===== config.mk =====
export PLATFORM = ihp-sg13g2
export DESIGN_NAME = project2_leds_out_flat
export DESIGN_NICKNAME = d
export VERILOG_FILES = /design/src/rtl/project2_pio_pkg.sv /design/src/rtl/project2_leds_out_if.sv /design/src/rtl/project2_blink_timer.sv /design/src/rtl/project2_leds_out.sv /design/src/flat_wrapper.sv
export SDC_FILE = /design/constraint.sdc
export NUM_CORES = 1
export LEC_CHECK = 0
export BUFFER_PORTS_ARGS = -buffer_cell sg13g2_buf_4
export CAP_MARGIN = 20
export CORE_ASPECT_RATIO = 1.75
export CORE_MARGIN = 18
export CORE_UTILIZATION = 58
export CTS_CLUSTER_SIZE = 8
export DETAILED_ROUTE_END_ITERATION = 10
export HOLD_SLACK_MARGIN = 0.06
export MAX_ROUTING_LAYER = Metal4
export PLACE_DENSITY = 0.93
export SYNTH_ARGS = -nofsm -noshare
export SYNTH_HDL_FRONTEND = slang
export SYNTH_HIERARCHICAL = 1
export SYNTH_SLANG_ARGS = --single-unit

===== constraint.sdc =====
create_clock -name clk -period 2.7 [get_ports clk]
set_input_delay 0.405 -clock clk [delete_from_list [all_inputs] [get_ports clk]]
set_output_delay 0.405 -clock clk [all_outputs]
set_load 0.005 [all_outputs]

===== src/rtl/project2_pio_pkg.sv =====
// rtl/project2_pio_pkg.sv - shared constants and types for the LED output PIO
package project2_pio_pkg;

  localparam int DIV_W_DEFAULT = 24;

  localparam logic [2:0] ADDR_DATA       = 3'd0;
  localparam logic [2:0] ADDR_BLINK_MASK = 3'd1;
  localparam logic [2:0] ADDR_BLINK_DIV  = 3'd2;
  localparam logic [2:0] ADDR_STATUS     = 3'd3;
  localparam logic [2:0] ADDR_OUTSET     = 3'd4;
  localparam logic [2:0] ADDR_OUTCLEAR   = 3'd5;

  typedef enum logic {
    PHASE0 = 1'b0,
    PHASE1 = 1'b1
  } phase_e;

endpackage


===== src/rtl/project2_leds_out_if.sv =====
// rtl/project2_leds_out_if.sv - Avalon-MM slave bus bundle for the LED output PIO
interface project2_leds_out_if;

  logic [2:0]  address;
  logic        chipselect;
  logic        write_n;
  logic [31:0] writedata;
  logic [31:0] readdata;

  modport master (
    output address,
    output chipselect,
    output write_n,
    output writedata,
    input  readdata
  );

  modport slave (
    input  address,
    input  chipselect,
    input  write_n,
    input  writedata,
    output readdata
  );

endinterface


===== src/rtl/project2_blink_timer.sv =====
// rtl/project2_blink_timer.sv - prescaler that toggles the blink phase every div cycles
module project2_blink_timer
  import project2_pio_pkg::*;
#(
  parameter int DIV_W = DIV_W_DEFAULT
) (
  input  logic             clk,
  input  logic             reset,
  input  logic [DIV_W-1:0] div,
  input  logic             restart,
  output phase_e           phase,
  output phase_e           phase_next
);

  logic [DIV_W-1:0] cnt;
  logic [DIV_W-1:0] cnt_next;

  // Counter and phase registers.
  always_ff @(posedge clk) begin
    if (reset) begin
      cnt   <= '0;
      phase <= PHASE0;
    end else begin
      cnt   <= cnt_next;
      phase <= phase_next;
    end
  end

  // Next state: a divider write or a zero divider parks the engine in PHASE0;
  // otherwise wrap the counter and flip the phase at the end of each half-period.
  always_comb begin
    cnt_next   = cnt;
    phase_next = phase;
    if (restart || (div == '0)) begin
      cnt_next   = '0;
      phase_next = PHASE0;
    end else if (cnt == (div - DIV_W'(1))) begin
      cnt_next   = '0;
      phase_next = (phase == PHASE0) ? PHASE1 : PHASE0;
    end else begin
      cnt_next = cnt + DIV_W'(1);
    end
  end

endmodule


===== src/rtl/project2_leds_out.sv =====
// rtl/project2_leds_out.sv - LED output PIO with set/clear aliases and per-bit blink
module project2_leds_out
  import project2_pio_pkg::*;
#(
  parameter int               WIDTH       = 12,
  parameter int               DIV_W       = DIV_W_DEFAULT,
  parameter logic [WIDTH-1:0] RESET_VALUE = '0
) (
  input  logic                clk,
  input  logic                reset,
  project2_leds_out_if.slave  bus,
  output logic [WIDTH-1:0]    out_port
);

  logic [WIDTH-1:0] data_q;
  logic [WIDTH-1:0] mask_q;
  logic [DIV_W-1:0] div_q;

  logic [WIDTH-1:0] data_next;
  logic [WIDTH-1:0] mask_next;
  logic [DIV_W-1:0] div_next;
  logic             div_wr;
  logic             wr_en;
  logic [WIDTH-1:0] wdata;
  logic [31:0]      rd_mux;
  phase_e           phase;
  phase_e           phase_next;

  // Bits of writedata above the register widths are deliberately dropped.
  logic unused_writedata;
  assign unused_writedata = ^bus.writedata;

  assign wr_en = bus.chipselect && !bus.write_n;
  assign wdata = bus.writedata[WIDTH-1:0];

  project2_blink_timer #(
    .DIV_W (DIV_W)
  ) u_blink_timer (
    .clk        (clk),
    .reset      (reset),
    .div        (div_q),
    .restart    (div_wr),
    .phase      (phase),
    .phase_next (phase_next)
  );

  // Register write decode, including the atomic set/clear aliases of DATA.
  always_comb begin
    data_next = data_q;
    mask_next = mask_q;
    div_next  = div_q;
    div_wr    = 1'b0;
    if (wr_en) begin
      case (bus.address)
        ADDR_DATA:       data_next = wdata;
        ADDR_BLINK_MASK: mask_next = wdata;
        ADDR_BLINK_DIV: begin
          div_next = bus.writedata[DIV_W-1:0];
          div_wr   = 1'b1;
        end
        ADDR_OUTSET:     data_next = data_q | wdata;
        ADDR_OUTCLEAR:   data_next = data_q & ~wdata;
        default:         ;
      endcase
    end
  end

  // Read mux; write-only and reserved addresses read as zero.
  always_comb begin
    rd_mux = '0;
    case (bus.address)
      ADDR_DATA:       rd_mux = 32'(data_q);
      ADDR_BLINK_MASK: rd_mux = 32'(mask_q);
      ADDR_BLINK_DIV:  rd_mux = 32'(div_q);
      ADDR_STATUS:     rd_mux = {31'd0, phase == PHASE1};
      default:         rd_mux = '0;
    endcase
  end

  // Register file, registered read data and LED drive built from next-state
  // values so a write shows on the pins right after its edge.
  always_ff @(posedge clk) begin
    if (reset) begin
      data_q       <= RESET_VALUE;
      mask_q       <= '0;
      div_q        <= '0;
      bus.readdata <= '0;
      out_port     <= RESET_VALUE;
    end else begin
      data_q       <= data_next;
      mask_q       <= mask_next;
      div_q        <= div_next;
      bus.readdata <= rd_mux;
      out_port     <= data_next ^ (mask_next & {WIDTH{phase_next == PHASE1}});
    end
  end

endmodule


===== src/flat_wrapper.sv =====
// flat-port wrapper written by rule: the top's interface ports become plain ports
module project2_leds_out_flat import project2_pio_pkg::*;
#(
  parameter int               WIDTH       = 12,
  parameter int               DIV_W       = DIV_W_DEFAULT,
  parameter logic [WIDTH-1:0] RESET_VALUE = '0
)
  (clk, reset, out_port, bus_address, bus_chipselect, bus_write_n, bus_writedata, bus_readdata);
  project2_leds_out_if bus_i ();
  input  logic clk;
  input  logic reset;
  output logic [WIDTH-1:0] out_port;
  input wire logic [$bits(bus_i.address)-1:0] bus_address;
  input wire logic [$bits(bus_i.chipselect)-1:0] bus_chipselect;
  input wire logic [$bits(bus_i.write_n)-1:0] bus_write_n;
  input wire logic [$bits(bus_i.writedata)-1:0] bus_writedata;
  output wire logic [$bits(bus_i.readdata)-1:0] bus_readdata;
  assign bus_i.address = bus_address;
  assign bus_i.chipselect = bus_chipselect;
  assign bus_i.write_n = bus_write_n;
  assign bus_i.writedata = bus_writedata;
  assign bus_readdata = bus_i.readdata;
  project2_leds_out #(.WIDTH(WIDTH), .DIV_W(DIV_W), .RESET_VALUE(RESET_VALUE)) u_core (.clk(clk), .reset(reset), .bus(bus_i), .out_port(out_port));
endmodule

===== ihp-sg13g2_excerpts/config.mk =====
# From ihp-sg13g2/config.mk (excerpt)
# The design's config.mk overrides what is set with ?=.
export DONT_USE_CELLS += \
sg13g2_lgcp_1 \
sg13g2_sighold \
sg13g2_slgcp_1 \
sg13g2_dfrbp_2
export IO_PLACER_V ?= Metal2
export IO_PLACER_H ?= Metal3
export MIN_ROUTING_LAYER    ?= Metal2
export MAX_ROUTING_LAYER    ?= Metal5

===== ihp-sg13g2_excerpts/tech.lef =====
# From ihp-sg13g2/lef/sg13g2_tech.lef (excerpt)
LAYER Metal1
  TYPE ROUTING ;
  DIRECTION HORIZONTAL ;
  PITCH 0.42 ;
  WIDTH 0.16 ;
END Metal1
LAYER Metal2
  TYPE ROUTING ;
  DIRECTION VERTICAL ;
  PITCH 0.48 ;
  WIDTH 0.20 ;
END Metal2
LAYER Metal3
  TYPE ROUTING ;
  DIRECTION HORIZONTAL ;
  PITCH 0.42 ;
  WIDTH 0.20 ;
END Metal3
LAYER Metal4
  TYPE ROUTING ;
  DIRECTION VERTICAL ;
  PITCH 0.48 ;
  WIDTH 0.20 ;
END Metal4
LAYER Metal5
  TYPE ROUTING ;
  DIRECTION HORIZONTAL ;
  PITCH 0.42 ;
  WIDTH 0.20 ;
END Metal5
# From ihp-sg13g2/lef/sg13g2_stdcell.lef (excerpt)
SITE CoreSite
  CLASS CORE ;
  SIZE 0.48 BY 3.78 ;
END CoreSite

===== ihp-sg13g2_excerpts/setRC.tcl =====
# From ihp-sg13g2/setRC.tcl (excerpt)
# Resistance in kohm and capacitance in pF, per um of wire. Final timing uses extracted values instead.
set_layer_rc -layer Metal2 -resistance 2.53519E-03 -capacitance 1.69121E-04
set_layer_rc -layer Metal3 -resistance 1.54329E-03 -capacitance 1.82832E-04
set_layer_rc -layer Metal4 -resistance 6.31424E-04 -capacitance 1.66454E-04
set_layer_rc -layer Metal5 -resistance 6.84051E-04 -capacitance 8.57431E-05
set_wire_rc -signal -resistance 2.07259E-03 -capacitance 1.73072E-04
set_wire_rc -clock -resistance 2.48603E-03 -capacitance 1.44812E-04

===== ihp-sg13g2_excerpts/cells.lib =====
/* Parts of the Liberty data used for synthesis and timing (excerpt, values as in the source). It
   holds, for a selection of cell families, the type with the most instances after synthesis (run
   1). Some cells of the worst setup path after synthesis (run 1) are included. Delay tables are
   given for some arcs of that path, cut to the rows and columns near its slews and loads.
   Everything else is left out. */
/* ihp-sg13g2/lib/sg13g2_stdcell_typ_1p20V_25C.lib */
library (sg13g2_stdcell_typ_1p20V_25C) {
  delay_model : table_lookup;
  capacitive_load_unit (1,pf);
  leakage_power_unit : "1pW";
  time_unit : "1ns";
  voltage_unit : "1V";
  nom_temperature : 25;
  nom_voltage : 1.2;
  operating_conditions (sg13g2_stdcell_typ_1p20V_25C) {
    process : 1;
    temperature : 25;
    voltage : 1.2;
  }
  lu_table_template (TIMING_DELAY_7x7ds1) {
    variable_1 : input_net_transition;
    variable_2 : total_output_net_capacitance;
  }
  cell (sg13g2_a21oi_1) {
    area : 9.072;
    cell_leakage_power : 114.477;
    pin (Y) {
      direction : "output";
      function : "!((A1*A2)+B1)";
      timing () {
        related_pin : "A2";
        timing_sense : negative_unate;
        timing_type : combinational;
        cell_fall (TIMING_DELAY_7x7ds1) {
          index_1 ("0.0186, 0.0966");
          index_2 ("0.001, 0.0234");
          values ( \
            "0.0437264, 0.138243", \
            "0.0725252, 0.175583" \
          );
        }
      }
    }
    pin (A1) {
      direction : "input";
      capacitance : 0.00301392;
      rise_capacitance : 0.00298592;
      fall_capacitance : 0.00304192;
    }
    pin (A2) {
      direction : "input";
      capacitance : 0.00304949;
      rise_capacitance : 0.00309582;
      fall_capacitance : 0.00300316;
    }
    pin (B1) {
      direction : "input";
      capacitance : 0.00287829;
      rise_capacitance : 0.0029488;
      fall_capacitance : 0.00280779;
    }
  }
  cell (sg13g2_and2_1) {
    area : 9.072;
    cell_leakage_power : 137.61;
    pin (X) {
      direction : "output";
      function : "(A*B)";
    }
    pin (A) {
      direction : "input";
      capacitance : 0.00254256;
      rise_capacitance : 0.00254437;
      fall_capacitance : 0.00254074;
    }
    pin (B) {
      direction : "input";
      capacitance : 0.00253612;
      rise_capacitance : 0.0025895;
      fall_capacitance : 0.00248274;
    }
  }
  cell (sg13g2_and4_1) {
    area : 14.5152;
    pin (X) {
      direction : "output";
      function : "(A*B*C*D)";
      timing () {
        related_pin : "B";
        timing_sense : positive_unate;
        timing_type : combinational;
        cell_rise (TIMING_DELAY_7x7ds1) {
          index_1 ("0.0966, 0.174, 0.3294, 0.6408");
          index_2 ("0.001, 0.0234");
          values ( \
            "0.157046, 0.240545", \
            "0.18056, 0.26552", \
            "0.217087, 0.304998", \
            "0.270831, 0.3647" \
          );
        }
      }
    }
    pin (A) {
      direction : "input";
      capacitance : 0.00236977;
      rise_capacitance : 0.0023564;
      fall_capacitance : 0.00238314;
    }
    pin (B) {
      direction : "input";
      capacitance : 0.00249579;
      rise_capacitance : 0.00253026;
      fall_capacitance : 0.00246131;
    }
    pin (C) {
      direction : "input";
      capacitance : 0.00249119;
      rise_capacitance : 0.00253497;
      fall_capacitance : 0.00244741;
    }
    pin (D) {
      direction : "input";
      capacitance : 0.00249915;
      rise_capacitance : 0.00255237;
      fall_capacitance : 0.00244592;
    }
  }
  cell (sg13g2_buf_1) {
    area : 7.2576;
    pin (X) {
      direction : "output";
      function : "A";
      timing () {
        related_pin : "A";
        timing_sense : positive_unate;
        timing_type : combinational;
        cell_fall (TIMING_DELAY_7x7ds1) {
          index_1 ("0.0186, 0.0966");
          index_2 ("0.001, 0.0234, 0.039, 0.0648");
          values ( \
            "0.0526983, 0.107891, 0.142774, 0.200168", \
            "0.0854813, 0.142136, 0.177085, 0.234525" \
          );
        }
      }
    }
    pin (A) {
      direction : "input";
      capacitance : 0.00226339;
      rise_capacitance : 0.00229273;
      fall_capacitance : 0.00223405;
    }
  }
  cell (sg13g2_dfrbpq_1) {
    area : 48.9888;
    cell_leakage_power : 510.516;
    pin (Q) {
      direction : "output";
      function : "IQ";
    }
    pin (CLK) {
      direction : "input";
      capacitance : 0.00276968;
      rise_capacitance : 0.00296935;
      fall_capacitance : 0.00253673;
    }
    pin (D) {
      direction : "input";
      capacitance : 0.00141962;
      rise_capacitance : 0.00140953;
      fall_capacitance : 0.00142972;
    }
    pin (RESET_B) {
      direction : "input";
      capacitance : 0.00508666;
      rise_capacitance : 0.00509659;
      fall_capacitance : 0.00507838;
    }
    ff (IQ,IQN) {
      clear : "RESET_B'";
      clocked_on : "CLK";
      next_state : "D";
    }
  }
  cell (sg13g2_nand2_1) {
    area : 7.2576;
    cell_leakage_power : 81.2456;
    pin (Y) {
      direction : "output";
      function : "!(A*B)";
    }
    pin (A) {
      direction : "input";
      capacitance : 0.00288593;
      rise_capacitance : 0.00292764;
      fall_capacitance : 0.00284422;
    }
    pin (B) {
      direction : "input";
      capacitance : 0.00297812;
      rise_capacitance : 0.00309603;
      fall_capacitance : 0.0028602;
    }
  }
  cell (sg13g2_nor2_1) {
    area : 7.2576;
    cell_leakage_power : 82.9235;
    pin (Y) {
      direction : "output";
      function : "!(A+B)";
    }
    pin (A) {
      direction : "input";
      capacitance : 0.00304068;
      rise_capacitance : 0.00301218;
      fall_capacitance : 0.00306918;
    }
    pin (B) {
      direction : "input";
      capacitance : 0.00291906;
      rise_capacitance : 0.00299277;
      fall_capacitance : 0.00284534;
    }
  }
  cell (sg13g2_nor4_1) {
    area : 10.8864;
    pin (Y) {
      direction : "output";
      function : "!(A+B+C+D)";
      timing () {
        related_pin : "C";
        timing_sense : negative_unate;
        timing_type : combinational;
        cell_rise (TIMING_DELAY_7x7ds1) {
          index_1 ("0.0186, 0.0966");
          index_2 ("0.001, 0.0234");
          values ( \
            "0.0976314, 0.364548", \
            "0.121566, 0.390387" \
          );
        }
      }
    }
    pin (A) {
      direction : "input";
      capacitance : 0.00298675;
      rise_capacitance : 0.0029524;
      fall_capacitance : 0.00302109;
    }
    pin (B) {
      direction : "input";
      capacitance : 0.003003;
      rise_capacitance : 0.00299387;
      fall_capacitance : 0.00301212;
    }
    pin (C) {
      direction : "input";
      capacitance : 0.00297233;
      rise_capacitance : 0.00298617;
      fall_capacitance : 0.00295848;
    }
    pin (D) {
      direction : "input";
      capacitance : 0.00283259;
      rise_capacitance : 0.00292446;
      fall_capacitance : 0.00274073;
    }
  }
  cell (sg13g2_or4_1) {
    area : 14.5152;
    pin (X) {
      direction : "output";
      function : "(A+B+C+D)";
      timing () {
        related_pin : "B";
        timing_sense : positive_unate;
        timing_type : combinational;
        cell_fall (TIMING_DELAY_7x7ds1) {
          index_1 ("0.0186, 0.0966, 0.174");
          index_2 ("0.001, 0.0234, 0.039");
          values ( \
            "0.181325, 0.268258, 0.309495", \
            "0.207851, 0.294941, 0.336359", \
            "0.227657, 0.315357, 0.35701" \
          );
        }
      }
    }
    pin (A) {
      direction : "input";
      capacitance : 0.00258785;
      rise_capacitance : 0.00260102;
      fall_capacitance : 0.00257468;
    }
    pin (B) {
      direction : "input";
      capacitance : 0.00249715;
      rise_capacitance : 0.00253225;
      fall_capacitance : 0.00246206;
    }
    pin (C) {
      direction : "input";
      capacitance : 0.00246439;
      rise_capacitance : 0.00251537;
      fall_capacitance : 0.00241342;
    }
    pin (D) {
      direction : "input";
      capacitance : 0.00238229;
      rise_capacitance : 0.00248657;
      fall_capacitance : 0.00227801;
    }
  }
}

# Yosys cells after proc, flatten, opt, wreduce, memory -nomap -nowiden
# Index checks and enable logic that the tools add are counted.
# totals
register_bits	117
out_inout_bits	44
inputBits	39
wordCells	37
# op_classes
addsub	2
reduce_logical	7
bitwise_logic	5
eq_ne	6
mux	10
# ops
cell	n
case mux 24 bit (4 select lines)	1
2-to-1 mux 12 bit	3
case mux 12 bit (3 select lines)	1
adder 24 x 1 -> 24 bit (second input constant)	1
AND 12 bit	2
== test 24 bit	1
logical NOT 24 bit	1
subtractor 24 x 1 -> 24 bit (second input constant)	1
inverter 12 bit	1
OR 12 bit	1
bitwise XOR 12 bit	1
== test 3 x 2 -> 1 bit (second input constant)	2
== test 3 bit (second input constant)	2
2-to-1 mux 1 bit	5
== test 3 x 1 -> 1 bit (second input constant)	1
logical NOT 3 bit	1
OR reduction 3 bit	1
AND reduction 2 bit	1
logical AND 1 bit	1
logical NOT 1 bit	1
logical OR 1 bit	1

# Logic depth before layout (Yosys ltp)
# Gate-level depths: netlist (run 1).
# logic_depth
word_depth	7
mapped_depth	13

# By module
# The synthesis (run 1) kept the hierarchy.
# modules_own_cells
mod	cells_per_inst	instances	area_each_um2
project2_leds_out	360	1	6879.8
project2_blink_timer	247	1	3697.6

# Least setup slack after synthesis (run 1)
# OpenSTA, ideal clock, no wires.
# synth_path
kind	reg-to-reg
from	reg u_core.div_q[4]
to	reg u_core.out_port[11]
stages_incl_launch_ff	13
arrival_ns	1.939
path_buffers	3
synth_period_minus_slack_ns	2.065
path_slack_ns	0.635
path_cell_list	dfrbpq_1 nor4_2 and4_1 buf_8 a21oi_1 or4_1 nor4_1 and4_1 mux2_1 buf_1 buf_1 a21o_1 a21oi_1
# synth_between
elab_chain_len	6
elab_cells_between_ends	8
cone_classes	add/sub (1); eq/ne (1); mux (2); bitwise (2); reduce/logical (2)
# synth_rtl
item	line	source
from (decl)	project2_leds_out.sv:17	logic [DIV_W-1:0] div_q;
from (signal assigned)	project2_leds_out.sv:92	div_q <= div_next;
subtractor 24 x 1 -> 24 bit	project2_blink_timer.sv:37	end else if (cnt == (div - DIV_W'(1))) begin
== test 24 bit	project2_blink_timer.sv:37	
2-to-1 mux 1 bit	project2_blink_timer.sv:37	
2-to-1 mux 1 bit (*)	project2_blink_timer.sv:34	if (restart || (div == '0)) begin
net u_core.phase_next	project2_leds_out.sv:27	phase_e phase_next;
AND 12 bit (*)	project2_leds_out.sv:94	out_port <= data_next ^ (mask_next & {WIDTH{phase_next == PHASE1}});
bitwise XOR 12 bit (*)	project2_leds_out.sv:94	
to (signal assigned)	project2_leds_out.sv:94	
to (decl)	project2_leds_out.sv:12	output logic [WIDTH-1:0] out_port
# The timed path passes the listed nets; every way through them passes the cells marked *.
# A chain may end at the register's enable or synchronous reset.

# Worst setup path in the final report (run 1)
# layout_path
from	reg u_core.div_q[1]
to	reg u_core.out_port[1]
# The elaborated chain is that of the path after synthesis.

# The excerpt's cells in the synthesized netlist (run 1)
# synth_cell_usage
lib_cell	n	total_area_um2
dfrbpq_1	109	5339.8
nand2_1	63	457.2
nor2_1	44	319.3
a21oi_1	40	362.9
and2_1	33	299.4
buf_1	25	181.4
nor4_1	8	87.1
and4_1	5	72.6
or4_1	3	43.5
types not in the excerpt (31)	277	3414.1
total	607	10577.4

# Worst setup path after synthesis (run 1), arc by arc
# OpenSTA, ideal clock, no wires.
# synth_path_start
kind	reg-to-reg
launch_clk_at_ns	0.0000
# synth_path_arcs
lib_cell	pins	edges	input_slew_ns	fanout	load_cap_pF	arc_delay_ns
dfrbpq_1	CLK->Q	rise->fall	0.0000	6	0.0224	0.1978
nor4_2	A->Y	fall->rise	0.0759	7	0.0232	0.2631
and4_1	B->X	rise->rise	0.2539	1	0.0087	0.2291
buf_8	A->X	rise->rise	0.0647	9	0.0314	0.0902
a21oi_1	A2->Y	rise->fall	0.0310	1	0.0025	0.0546
or4_1	B->X	fall->fall	0.0452	1	0.0030	0.1980
nor4_1	C->Y	fall->rise	0.0420	1	0.0026	0.1234
and4_1	D->X	rise->rise	0.1089	2	0.0102	0.2051
mux2_1	S->X	rise->fall	0.0664	1	0.0022	0.1627
buf_1	A->X	fall->fall	0.0333	6	0.0154	0.0944
buf_1	A->X	fall->fall	0.0566	10	0.0275	0.1337
a21o_1	A1->X	fall->fall	0.0922	1	0.0030	0.1260
a21oi_1	A2->Y	fall->rise	0.0289	1	0.0014	0.0611
# synth_path_end
arrival_ns	1.9391
required_ns	2.5738
path_slack_ns	0.6348

==> flow_metrics.env, run 1 <==
export IMPL_tritoncts="built"
export IMPL_track_usage_pct=13.6
export IMPL_die_width_microns=138
export IMPL_status="finished with violations"
export IMPL_cts_buffer_depth=2
export IMPL_yosys_warnings=5
export IMPL_dr_wl_metal3_microns=6770
export IMPL_drv_fanout=1
export IMPL_synthFlopType="dfrbpq_1"
export IMPL_clock_sinks=109
export IMPL_vias_per_cell=6.27
export IMPL_io_pins=83
export IMPL_cap_violations=0
export IMPL_h_tree_depth=4
export IMPL_synth_seq_cells=109
export IMPL_post_cts_resized=0
export IMPL_drc=0
export IMPL_p_leak_nw=410
export IMPL_die_h_microns=215
export IMPL_area_delta_synth_final_pct=23.1
export IMPL_first_iter_violations=402
export IMPL_ys_types=40
export IMPL_grt_pass1_vias=4775
export IMPL_skew_ps=7.49
export IMPL_clk_latency_ps=300
export IMPL_rows=47
export IMPL_rsz0062_at_grt="no"
export IMPL_highest_layer="Metal4"
export IMPL_hold_violations=0
export IMPL_finalWorstSetupSlack_ps=250
export IMPL_worstSetupPathType="reg2reg"
export IMPL_syn_instance_count=607
export IMPL_power_density_nw_per_um2=288
export IMPL_critPathMaxFanout=8
export IMPL_timing_setup_tns_ps=0
export IMPL_vias=5060
export IMPL_cts_hold_buf=0
export IMPL_start_kind="flop"
export IMPL_clk_pin_slew_ps=30
export IMPL_grt_overflow=0
export IMPL_finalSetupViolations=0
export IMPL_initial_core_util_pct=58.5
export IMPL_cp_data_required_time_ps=2870
export IMPL_routed_wl_metal4_microns=1810
export IMPL_arrival_ps=2620
export IMPL_ant_nets=0
export IMPL_timing_final_crit_share_pct=90.8
export IMPL_layout_common_cells="dfrbpq_1, tiehi, buf_4, nand2_1, nor2_1"
export IMPL_drtPass1Iterations=5
export IMPL_wl_metal2_microns=12100
export IMPL_avgSynthCellArea_sq_um=17.4
export IMPL_hpwl_microns=16100
export IMPL_coreArea_sq_um=18100
export IMPL_place_ws_ps=264
export IMPL_final_nets=845
export IMPL_yosysSeqAreaShare_pct=50.5
export IMPL_p_total_mw=3.75
export IMPL_max_slew_margin_rel_pct=81.2
export IMPL_worst_pin_slew_ps=471
export IMPL_post_drt_wl_per_cell_microns=25.6
export IMPL_ir_drop_mv=4.25
export IMPL_cts_buffers=17
export IMPL_die_area_sq_um=29600
export IMPL_max_freq_ghz=0.408
export IMPL_tapCellCount=0
export IMPL_cts_root_buf="buf_8"
export IMPL_wl_microns=20700
export IMPL_antenna_found_initial=0
export IMPL_grt_max_degree=17
export IMPL_hp_class="in2reg"
export IMPL_antenna_cells=0
export IMPL_slew_viol_final=0
export IMPL_gp_congestion=0.638
export IMPL_endpoint_kind="flop"
export IMPL_postCtsSetupRepairBufs=0
export IMPL_layout_drive_gt1_share_pct=13.6
export IMPL_timing_final_crit_period_ps=2450
export IMPL_syn_cell_area_sq_um=10600
export IMPL_port_buffers=66
export IMPL_grt_pass1_wl_microns=32300
export IMPL_failed_checks="max-fanout violations"
[power by group]
part           internal (mW)  switching, mW
registers               2.21         0.0119
clock network          0.890          0.441
logic                 0.0828          0.113
[per-layer routing]
metal	vias to the layer above	track usage (%)
Metal1	2477	-
Metal2	2291	30.3
Metal3	292	10.8
Metal4	0	0.818
Metal5	-	-
[cells by family after synthesis]
kind of cell              share of synthesized area, %
buffers and inverters                             4.29
other                                            0.206
xor gates and xnor gates                          6.59
muxes                                             5.20
AOI/OAI and AO/OA                                 9.39
DFF                                               50.5
and+or+nand+nor                                   23.8
[cell type report]
class | count | area [sq um]
repair buffers | 104 | 1240
clock inverters | 3 | 16.3
multi-input cells | 445 | 4760
inverters | 12 | 70.8
flip-flops and latches | 109 | 5340
clock buffers | 17 | 749
tie cells | 117 | 849
fillers | 755 | 5050
[critical path: stages (launching register included)]
cell and delay [ps]:
dfrbpq_1 240, nor4_2 330, and4_1 300, buf_1 150, nand4_1 150, o21ai_1 170, or2_2 130, and4_1 170
mux2_1 280, buf_1 180, a21o_1 140, a21oi_1 80
[synthesized netlist by cell type, types with 7 or more instances]
cell        n  area share, %
nand4_1     7           0.72
buf_1      25            1.7
a221oi_1   15            2.1
o21ai_1     8           0.69
xnor2_1    23            3.2
nand3_1    23            2.0
nor3_1     33            2.8
mux2_2     12            2.3
nor4_1      8           0.82
a21oi_1    40            3.4
a21o_1     14            1.7
mux2_1     15            2.6
nor2_1     44            3.0
nand2_1    63            4.3
xor2_1     25            3.4
dfrbpq_1  109             50
a22oi_1    15            1.5
nor2b_1    31            2.7
inv_1      11           0.57
and2_1     33            2.8
[worst paths after layout]
check / from / end / slack (ps) / cells past startpoint
worst min-delay path: bus_writedata[17] / u_core/div_q[17] / 280 / 3
worst min register to register: u_core/mask_q[8] / u_core/bus.readdata[8] / 320 / 2
worst max-delay path: u_core/div_q[1] / u_core/out_port[1] / 250 / 11
worst max register to register: u_core/div_q[1] / u_core/out_port[1] / 250 / 11
[state kept, by name, summed over array words and instances, names as in the netlist]
signal,count
u_core/bus.readdata,24
u_core/data_q,12
u_core/u_blink_timer/phase,1
u_core/div_q,24
u_core/out_port,12
u_core/mask_q,12
u_core/u_blink_timer/cnt,24
[metrics by stage]
stage               hold WS (ps)  instance area [sq um]  utilization, %  std cells
floorplan                    283                  11400               -        721
global placement             307                  12300            67.8        787
detailed placement           308                  12300            67.8        787
CTS                          258                  13000            72.0        807
global route                 254                  13000            72.0        807
finish                       285                  13000            72.0        807
(Power assumes the default switching activity.)
==> inputs of run 2 (changes only) <==
==> constraint.sdc (replaced) <==
create_clock -name clk -period 2.7 [get_ports clk]
set_input_delay 0.81 -clock clk [delete_from_list [all_inputs] [get_ports clk]]
set_output_delay 0.81 -clock clk [all_outputs]
set_load 0.005 [all_outputs]
==> run 2 against run 1 <==
Via count fell by 1.2%; largest cell class unchanged; die area did not move; sequential share of layout area barely moved; the run still ends with max-fanout violations unresolved; highest routed layer unchanged; largest power group unchanged; worst setup slack got worse by 2.0 ps; non-clock buffer count fell by 1; critical path depth did not move; flip-flop and latch count did not move; global-route usage barely moved; cell area barely moved; utilization barely moved; first-iteration DRC count rose by 0.75%; total power barely moved.
==> flow_metrics.env, run 2 (synthesis results as in run 1) <==
export IMPL_io_pins=83
export IMPL_critPathMaxFanout=8
export IMPL_layout_drive_gt1_share_pct=13.6
export IMPL_h_tree_depth=4
export IMPL_timing_hold_ws_ps=330
export IMPL_cap_violations=0
export IMPL_drc=0
export IMPL_nFillCells=762
export IMPL_timing_setup_tns_ps=0
export IMPL_final_nets=844
export IMPL_ant_nets=0
export IMPL_slew_viol_final=0
export IMPL_port_buffers=66
export IMPL_die_h_microns=215
export IMPL_cts_root_buf="buf_8"
export IMPL_failed_checks="max-fanout violations"
export IMPL_worstSetupPathType="reg2reg"
export IMPL_p_leak_nw=408
export IMPL_reg_largest_list="u_core/bus.readdata: 24 flops, u_core/div_q: 24 flops, u_core/u_blink_timer/cnt: 24 flops"
export IMPL_die_width_microns=138
export IMPL_cts_hold_buf=0
export IMPL_max_freq_ghz=0.408
export IMPL_postCtsSetupRepairBufs=0
export IMPL_post_cts_resized=0
export IMPL_clk_latency_ps=310
export IMPL_area_delta_synth_final_pct=23.1
export IMPL_coreArea_sq_um=18100
export IMPL_hpwl_microns=15900
export IMPL_grt_overflow=0
export IMPL_intPower_mw=3.18
export IMPL_wl_metal2_microns=11900
export IMPL_finalSetupViolations=0
export IMPL_post_drt_wl_per_cell_microns=25.4
export IMPL_cp_data_required_time_ps=2870
export IMPL_grt_max_degree=17
export IMPL_hp_class="reg2reg"
export IMPL_rows=47
export IMPL_antenna_cells=0
export IMPL_drtPass1Iterations=4
export IMPL_die_area_sq_um=29600
export IMPL_dr_wl_metal3_microns=6640
export IMPL_clkPwrFrac_pct=35.6
export IMPL_vias=4997
export IMPL_power_density_nw_per_um2=288
export IMPL_max_slew_margin_rel_pct=82.5
export IMPL_start_kind="flop"
export IMPL_combPwrFrac_pct=5.2
export IMPL_worst_pin_slew_ps=440
export IMPL_p_total_mw=3.75
export IMPL_tritoncts="built"
export IMPL_p_seq_share_pct=59.2
export IMPL_status="finished with violations"
export IMPL_arrival_ps=2630
export IMPL_cts_buffer_depth=2
export IMPL_timing_final_crit_period_ps=2450
export IMPL_skew_ps=21.8
export IMPL_clk_pin_slew_ps=30
export IMPL_timing_final_crit_share_pct=90.8
export IMPL_antenna_found_initial=0
export IMPL_first_iter_violations=405
export IMPL_hold_violations=0
export IMPL_tapCellCount=0
export IMPL_track_usage_pct=13.6
export IMPL_ir_drop_mv=4.35
export IMPL_cts_buffers=17
export IMPL_rsz0062_at_grt="no"
export IMPL_vias_per_cell=6.20
export IMPL_grt_pass1_wl_microns=32600
export IMPL_initial_core_util_pct=58.5
export IMPL_wl_microns=20500
export IMPL_routed_wl_metal4_microns=1950
export IMPL_drv_fanout=1
export IMPL_gp_congestion=0.640
export IMPL_p_sw_mw=0.569
export IMPL_layout_common_cells="dfrbpq_1, tiehi, buf_4, nand2_1, nor2_1"
export IMPL_utilization_pct=72.0
export IMPL_endpoint_kind="flop"
export IMPL_switching_share_pct=15.2
export IMPL_clock_sinks=109
export IMPL_grt_pass1_vias=4829
## run 2: cell types whose count changed in the layout (fill, tap and decap cells not counted), sizes merged
cell	before	now
buf	121	120
## run 2: worst paths after layout
check                                 startpoint                      end  slack [ps]  cells past startpoint
worst min register to register  u_core/div_q[21]  u_core/bus.readdata[21]         330                      1
worst max-delay path             u_core/div_q[4]       u_core/out_port[0]         250                     11
worst max register to register   u_core/div_q[4]       u_core/out_port[0]         250                     11
worst min-delay path            u_core/div_q[21]  u_core/bus.readdata[21]         330                      1
## run 2: cell type report
type / instances / area, sq um / area share, %
flip-flops and latches: 109 / 5340 / 41.0
multi-input cells: 445 / 4760 / 36.6
repair buffers: 103 / 1230 / 9.44
tie cells: 117 / 849 / 6.52
clock buffers: 17 / 749 / 5.76
inverters: 12 / 70.8 / 0.544
clock inverters: 3 / 16.3 / 0.125
## run 2: power by group through the flow
stage / clock network (mW) / registers, mW / logic, mW
after global routing: 1.41 / 2.22 / 0.215
final: 1.34 / 2.22 / 0.195
after global placement: 0 / 2.24 / 0.179
after detailed placement: 0 / 2.24 / 0.186
after floorplan: 0 / 2.24 / 0.130
after CTS: 1.36 / 2.22 / 0.189
## run 2: stage by stage
step	cells	worst slack, ps	instance area [sq um]
6_report	806	248	13000
2_1_floorplan	721	502	11400
3_5_place_dp	786	341	12300
4_1_cts	806	295	13000
5_1_grt	806	56.4	13000
3_3_place_gp	786	430	12300
## run 2: per-layer routing
layer   share of wire, %  vias up  GRT usage, %
Metal4               9.5        0         0.530
Metal1                 -     2474             -
Metal5                 0        -             -
Metal2                58     2214          30.3
Metal3                32      309          11.0
## run 2: critical path: stages, from the launching register on
cell	delay (ps)
dfrbpq_1	240
nor4_2	350
and4_1	320
buf_1	150
nand4_1	150
o21ai_1	160
or2_2	130
and4_1	180
mux2_1	270
buf_1	180
a21o_1	140
a21oi_1	80
==> inputs of run 3 (changes only) <==
--- a/config.mk
+++ b/config.mk
@@ -5,16 +5,17 @@
 export SDC_FILE = /design/constraint.sdc
 export NUM_CORES = 1
 export LEC_CHECK = 0
+export ABC_AREA = 1
 export BUFFER_PORTS_ARGS = -buffer_cell sg13g2_buf_4
 export CAP_MARGIN = 20
-export CORE_ASPECT_RATIO = 1.75
+export CORE_ASPECT_RATIO = 0.9
 export CORE_MARGIN = 18
-export CORE_UTILIZATION = 58
+export CORE_UTILIZATION = 59
 export CTS_CLUSTER_SIZE = 8
 export DETAILED_ROUTE_END_ITERATION = 10
 export HOLD_SLACK_MARGIN = 0.06
 export MAX_ROUTING_LAYER = Metal4
-export PLACE_DENSITY = 0.93
+export PLACE_DENSITY = 0.94
 export SYNTH_ARGS = -nofsm -noshare
 export SYNTH_HDL_FRONTEND = slang
 export SYNTH_HIERARCHICAL = 1
==> run 3 against run 2 <==
Die area is 2.4% higher; highest routed layer unchanged; first-iteration DRC count is 33% higher; routed wire length increased by 23%; fmax decreased by 16%; cell area grew 10%; the flow finishes with violations (max-fanout violations, negative setup slack); clock skew is 7.0 ps lower; non-clock buffer count up 49; combinational power rose by 77%.
==> flow_metrics.env, run 3 <==
export IMPL_drtPass1Iterations=4
export IMPL_p_total_mw=3.95
export IMPL_layout_common_cells="nand2_1, tiehi, dfrbpq_1, inv_1, buf_1"
export IMPL_slowest_stage="nand4_1"
export IMPL_combPwrFrac_pct=8.8
export IMPL_drv_fanout=1
export IMPL_clkPwrFrac_pct=34.7
export IMPL_utilization_pct=77.0
export IMPL_power_density_nw_per_um2=275
export IMPL_die_area_sq_um=30300
export IMPL_cts_buffers=17
export IMPL_coreArea_sq_um=18600
export IMPL_switching_share_pct=17.9
export IMPL_failed_checks="max-fanout violations, negative setup slack"
export IMPL_arrival_ps=3100
export IMPL_timing_final_crit_share_pct=108
export IMPL_ys_top_cells_by_area="dfrbpq_1, nand2_1, nand3_1"
export IMPL_post_dp_cell_area_sq_um=13100
export IMPL_grt_pass1_wl_microns=36900
export IMPL_grt_overflow=0
export IMPL_vias_per_cell=5.90
export IMPL_wl_microns=25100
export IMPL_die_width_microns=182
export IMPL_synth_top_cell_by_area="dfrbpq_1"
export IMPL_reg_largest_list="u_core/bus.readdata: 24 flops, u_core/div_q: 24 flops, u_core/u_blink_timer/cnt: 24 flops"
export IMPL_slew_viol_final=0
export IMPL_p_sw_mw=0.706
export IMPL_synthFlopType="dfrbpq_1"
export IMPL_endpoint_kind="flop"
export IMPL_clock_sinks=109
export IMPL_layout_commonest_cell="nand2_1"
export IMPL_clk_pin_slew_ps=30
export IMPL_intPower_mw=3.24
export IMPL_clk_latency_ps=310
export IMPL_nFillCells=699
export IMPL_cts_buffer_depth=2
export IMPL_area_delta_synth_final_pct=27.4
export IMPL_die_h_microns=167
export IMPL_tapCellCount=0
export IMPL_hold_violations=0
export IMPL_h_tree_depth=4
export IMPL_p_leak_nw=387
export IMPL_fin_area_sq_um=14300
export IMPL_synth_seq_cells=109
export IMPL_cts_root_buf="buf_8"
export IMPL_antenna_found_initial=0
export IMPL_path_cells="inv_1, nand4_1, nor3_2, nand4_1, buf_1, nor3_2, nand4_1, nor3_2, buf_1, buf_1, nand3_1, nand2_2, nand3_1, nand2_2, nand3_1, nor3_2, nand4_1, a21oi_2, buf_8, buf_16, nand3_1, nand2_1, nor2b_2"
export IMPL_io_pins=83
export IMPL_yosys_warnings=5
export IMPL_timing_setup_tns_ps=-2040
export IMPL_cts_hold_buf=0
export IMPL_grt_pass1_vias=5538
export IMPL_syn_instance_count=755
export IMPL_yosysSeqAreaShare_pct=47.4
export IMPL_track_usage_pct=14.5
export IMPL_r2r_setup_slack_ps=-230
export IMPL_layout_drive_gt1_share_pct=23.4
export IMPL_gp_congestion=0.589
export IMPL_yosysMostFrequentCell="nand2_1"
export IMPL_syn_cell_area_sq_um=11300
export IMPL_worst_pin_slew_ps=255
export IMPL_rows=34
export IMPL_hpwl_microns=15500
export IMPL_worstSetupPathType="reg2reg"
export IMPL_ant_nets=0
export IMPL_tritoncts="built"
export IMPL_start_kind="flop"
export IMPL_status="finished with violations"
export IMPL_hp_class="reg2reg"
export IMPL_vias=5910
export IMPL_yosysTopAreaCellShare_pct=47.4
export IMPL_initial_core_util_pct=60.4
export IMPL_max_slew_margin_rel_pct=89.8
export IMPL_skew_ps=14.7
export IMPL_cap_violations=0
export IMPL_timing_hold_ws_ps=308
export IMPL_rsz0062_at_grt="yes"
export IMPL_max_freq_ghz=0.342
export IMPL_critPathMaxFanout=6
export IMPL_ys_types=31
export IMPL_avgSynthCellArea_sq_um=14.9
export IMPL_synthTopCellsByCount="nand2_1, dfrbpq_1, inv_1, nand3_1, nor2_1"
export IMPL_finalWorstSetupSlack_ps=-226
export IMPL_timing_final_crit_period_ps=2930
export IMPL_r2r_cells=23
export IMPL_ir_drop_mv=6.22
export IMPL_finalSetupViolations=12
export IMPL_first_iter_violations=540
export IMPL_antenna_cells=0
export IMPL_drc=0
export IMPL_port_buffers=66
export IMPL_cp_data_required_time_ps=2880
export IMPL_cpPeakStageDelay_ps=220
export IMPL_whs_path_depth=2
export IMPL_final_nets=1040
export IMPL_post_drt_wl_per_cell_microns=25.1
export IMPL_p_seq_share_pct=56.6
export IMPL_grt_max_degree=17
## run 3: metrics by stage
stage / worst slack [ps] / std cells
finish: -226 / 1002
global route: -439 / 1002
CTS: -5.69 / 990
detailed placement: -72.0 / 954
global placement: 8.96 / 954
floorplan: 124 / 869
## run 3: what timing repair did
item                                    4_1_cts  5_1_grt
setup buffers                                16       14
endpoints found under the setup margin       13       35
gates resized for setup                       8       40
pin swaps                                    10       22
endpoints found under the hold margin         0        0
## run 3: critical path: cells and delay by family, from the launching register on
| family | cells | cell delay [ps] |
|---|---|---|
| DFF | 1 | 190 |
| and+or+nand+nor | 16 | 1950 |
| AOI/OAI and AO/OA | 1 | 110 |
| buffers and inverters | 6 | 540 |
## run 3: final cells by class
type	instances	area [sq um]	share of cell area, %
clock inverters	3	16.3	0.114
tie cells	117	849	5.92
multi-input cells	509	5030	35.1
flip-flops and latches	109	5350	37.3
inverters	95	526	3.67
clock buffers	17	749	5.23
repair buffers	152	1830	12.7
## run 3: path summary, 6_finish.rpt
check / start / end
setup / recovery: u_core/div_q[2] / u_core/out_port[5]
hold / removal: u_core/data_q[9] / u_core/bus.readdata[9]
setup reg to reg: u_core/div_q[2] / u_core/out_port[5]
hold reg to reg: u_core/data_q[9] / u_core/bus.readdata[9]
## run 3: cells by family after synthesis
group,Yosys count,synth area share (%)
AO/OA/AOI/OAI,73,6.17
XOR/XNOR,38,4.90
buffers and inverters,134,8.70
flip-flops,109,47.4
other,3,0.193
AND/OR/NAND/NOR,398,32.6
## run 3: power by group through the flow
| stage | combinational (mW) | clock, mW | sequential [mW] |
|---|---|---|---|
| after floorplan | 0.200 | 0 | 2.24 |
| after detailed placement | 0.273 | 0 | 2.25 |
| after global routing | 0.379 | 1.44 | 2.23 |
| after CTS | 0.301 | 1.38 | 2.23 |
| final | 0.345 | 1.37 | 2.23 |
| after global placement | 0.263 | 0 | 2.25 |
## run 3: routing by layer
| layer | global-route usage [%] | wire length, microns | up-vias |
|---|---|---|---|
| Metal4 | 1.14 | 2810 | 0 |
| Metal5 | - | 0 | - |
| Metal2 | 28.9 | 13100 | 2652 |
| Metal1 | - | - | 2844 |
| Metal3 | 13.7 | 9280 | 414 |
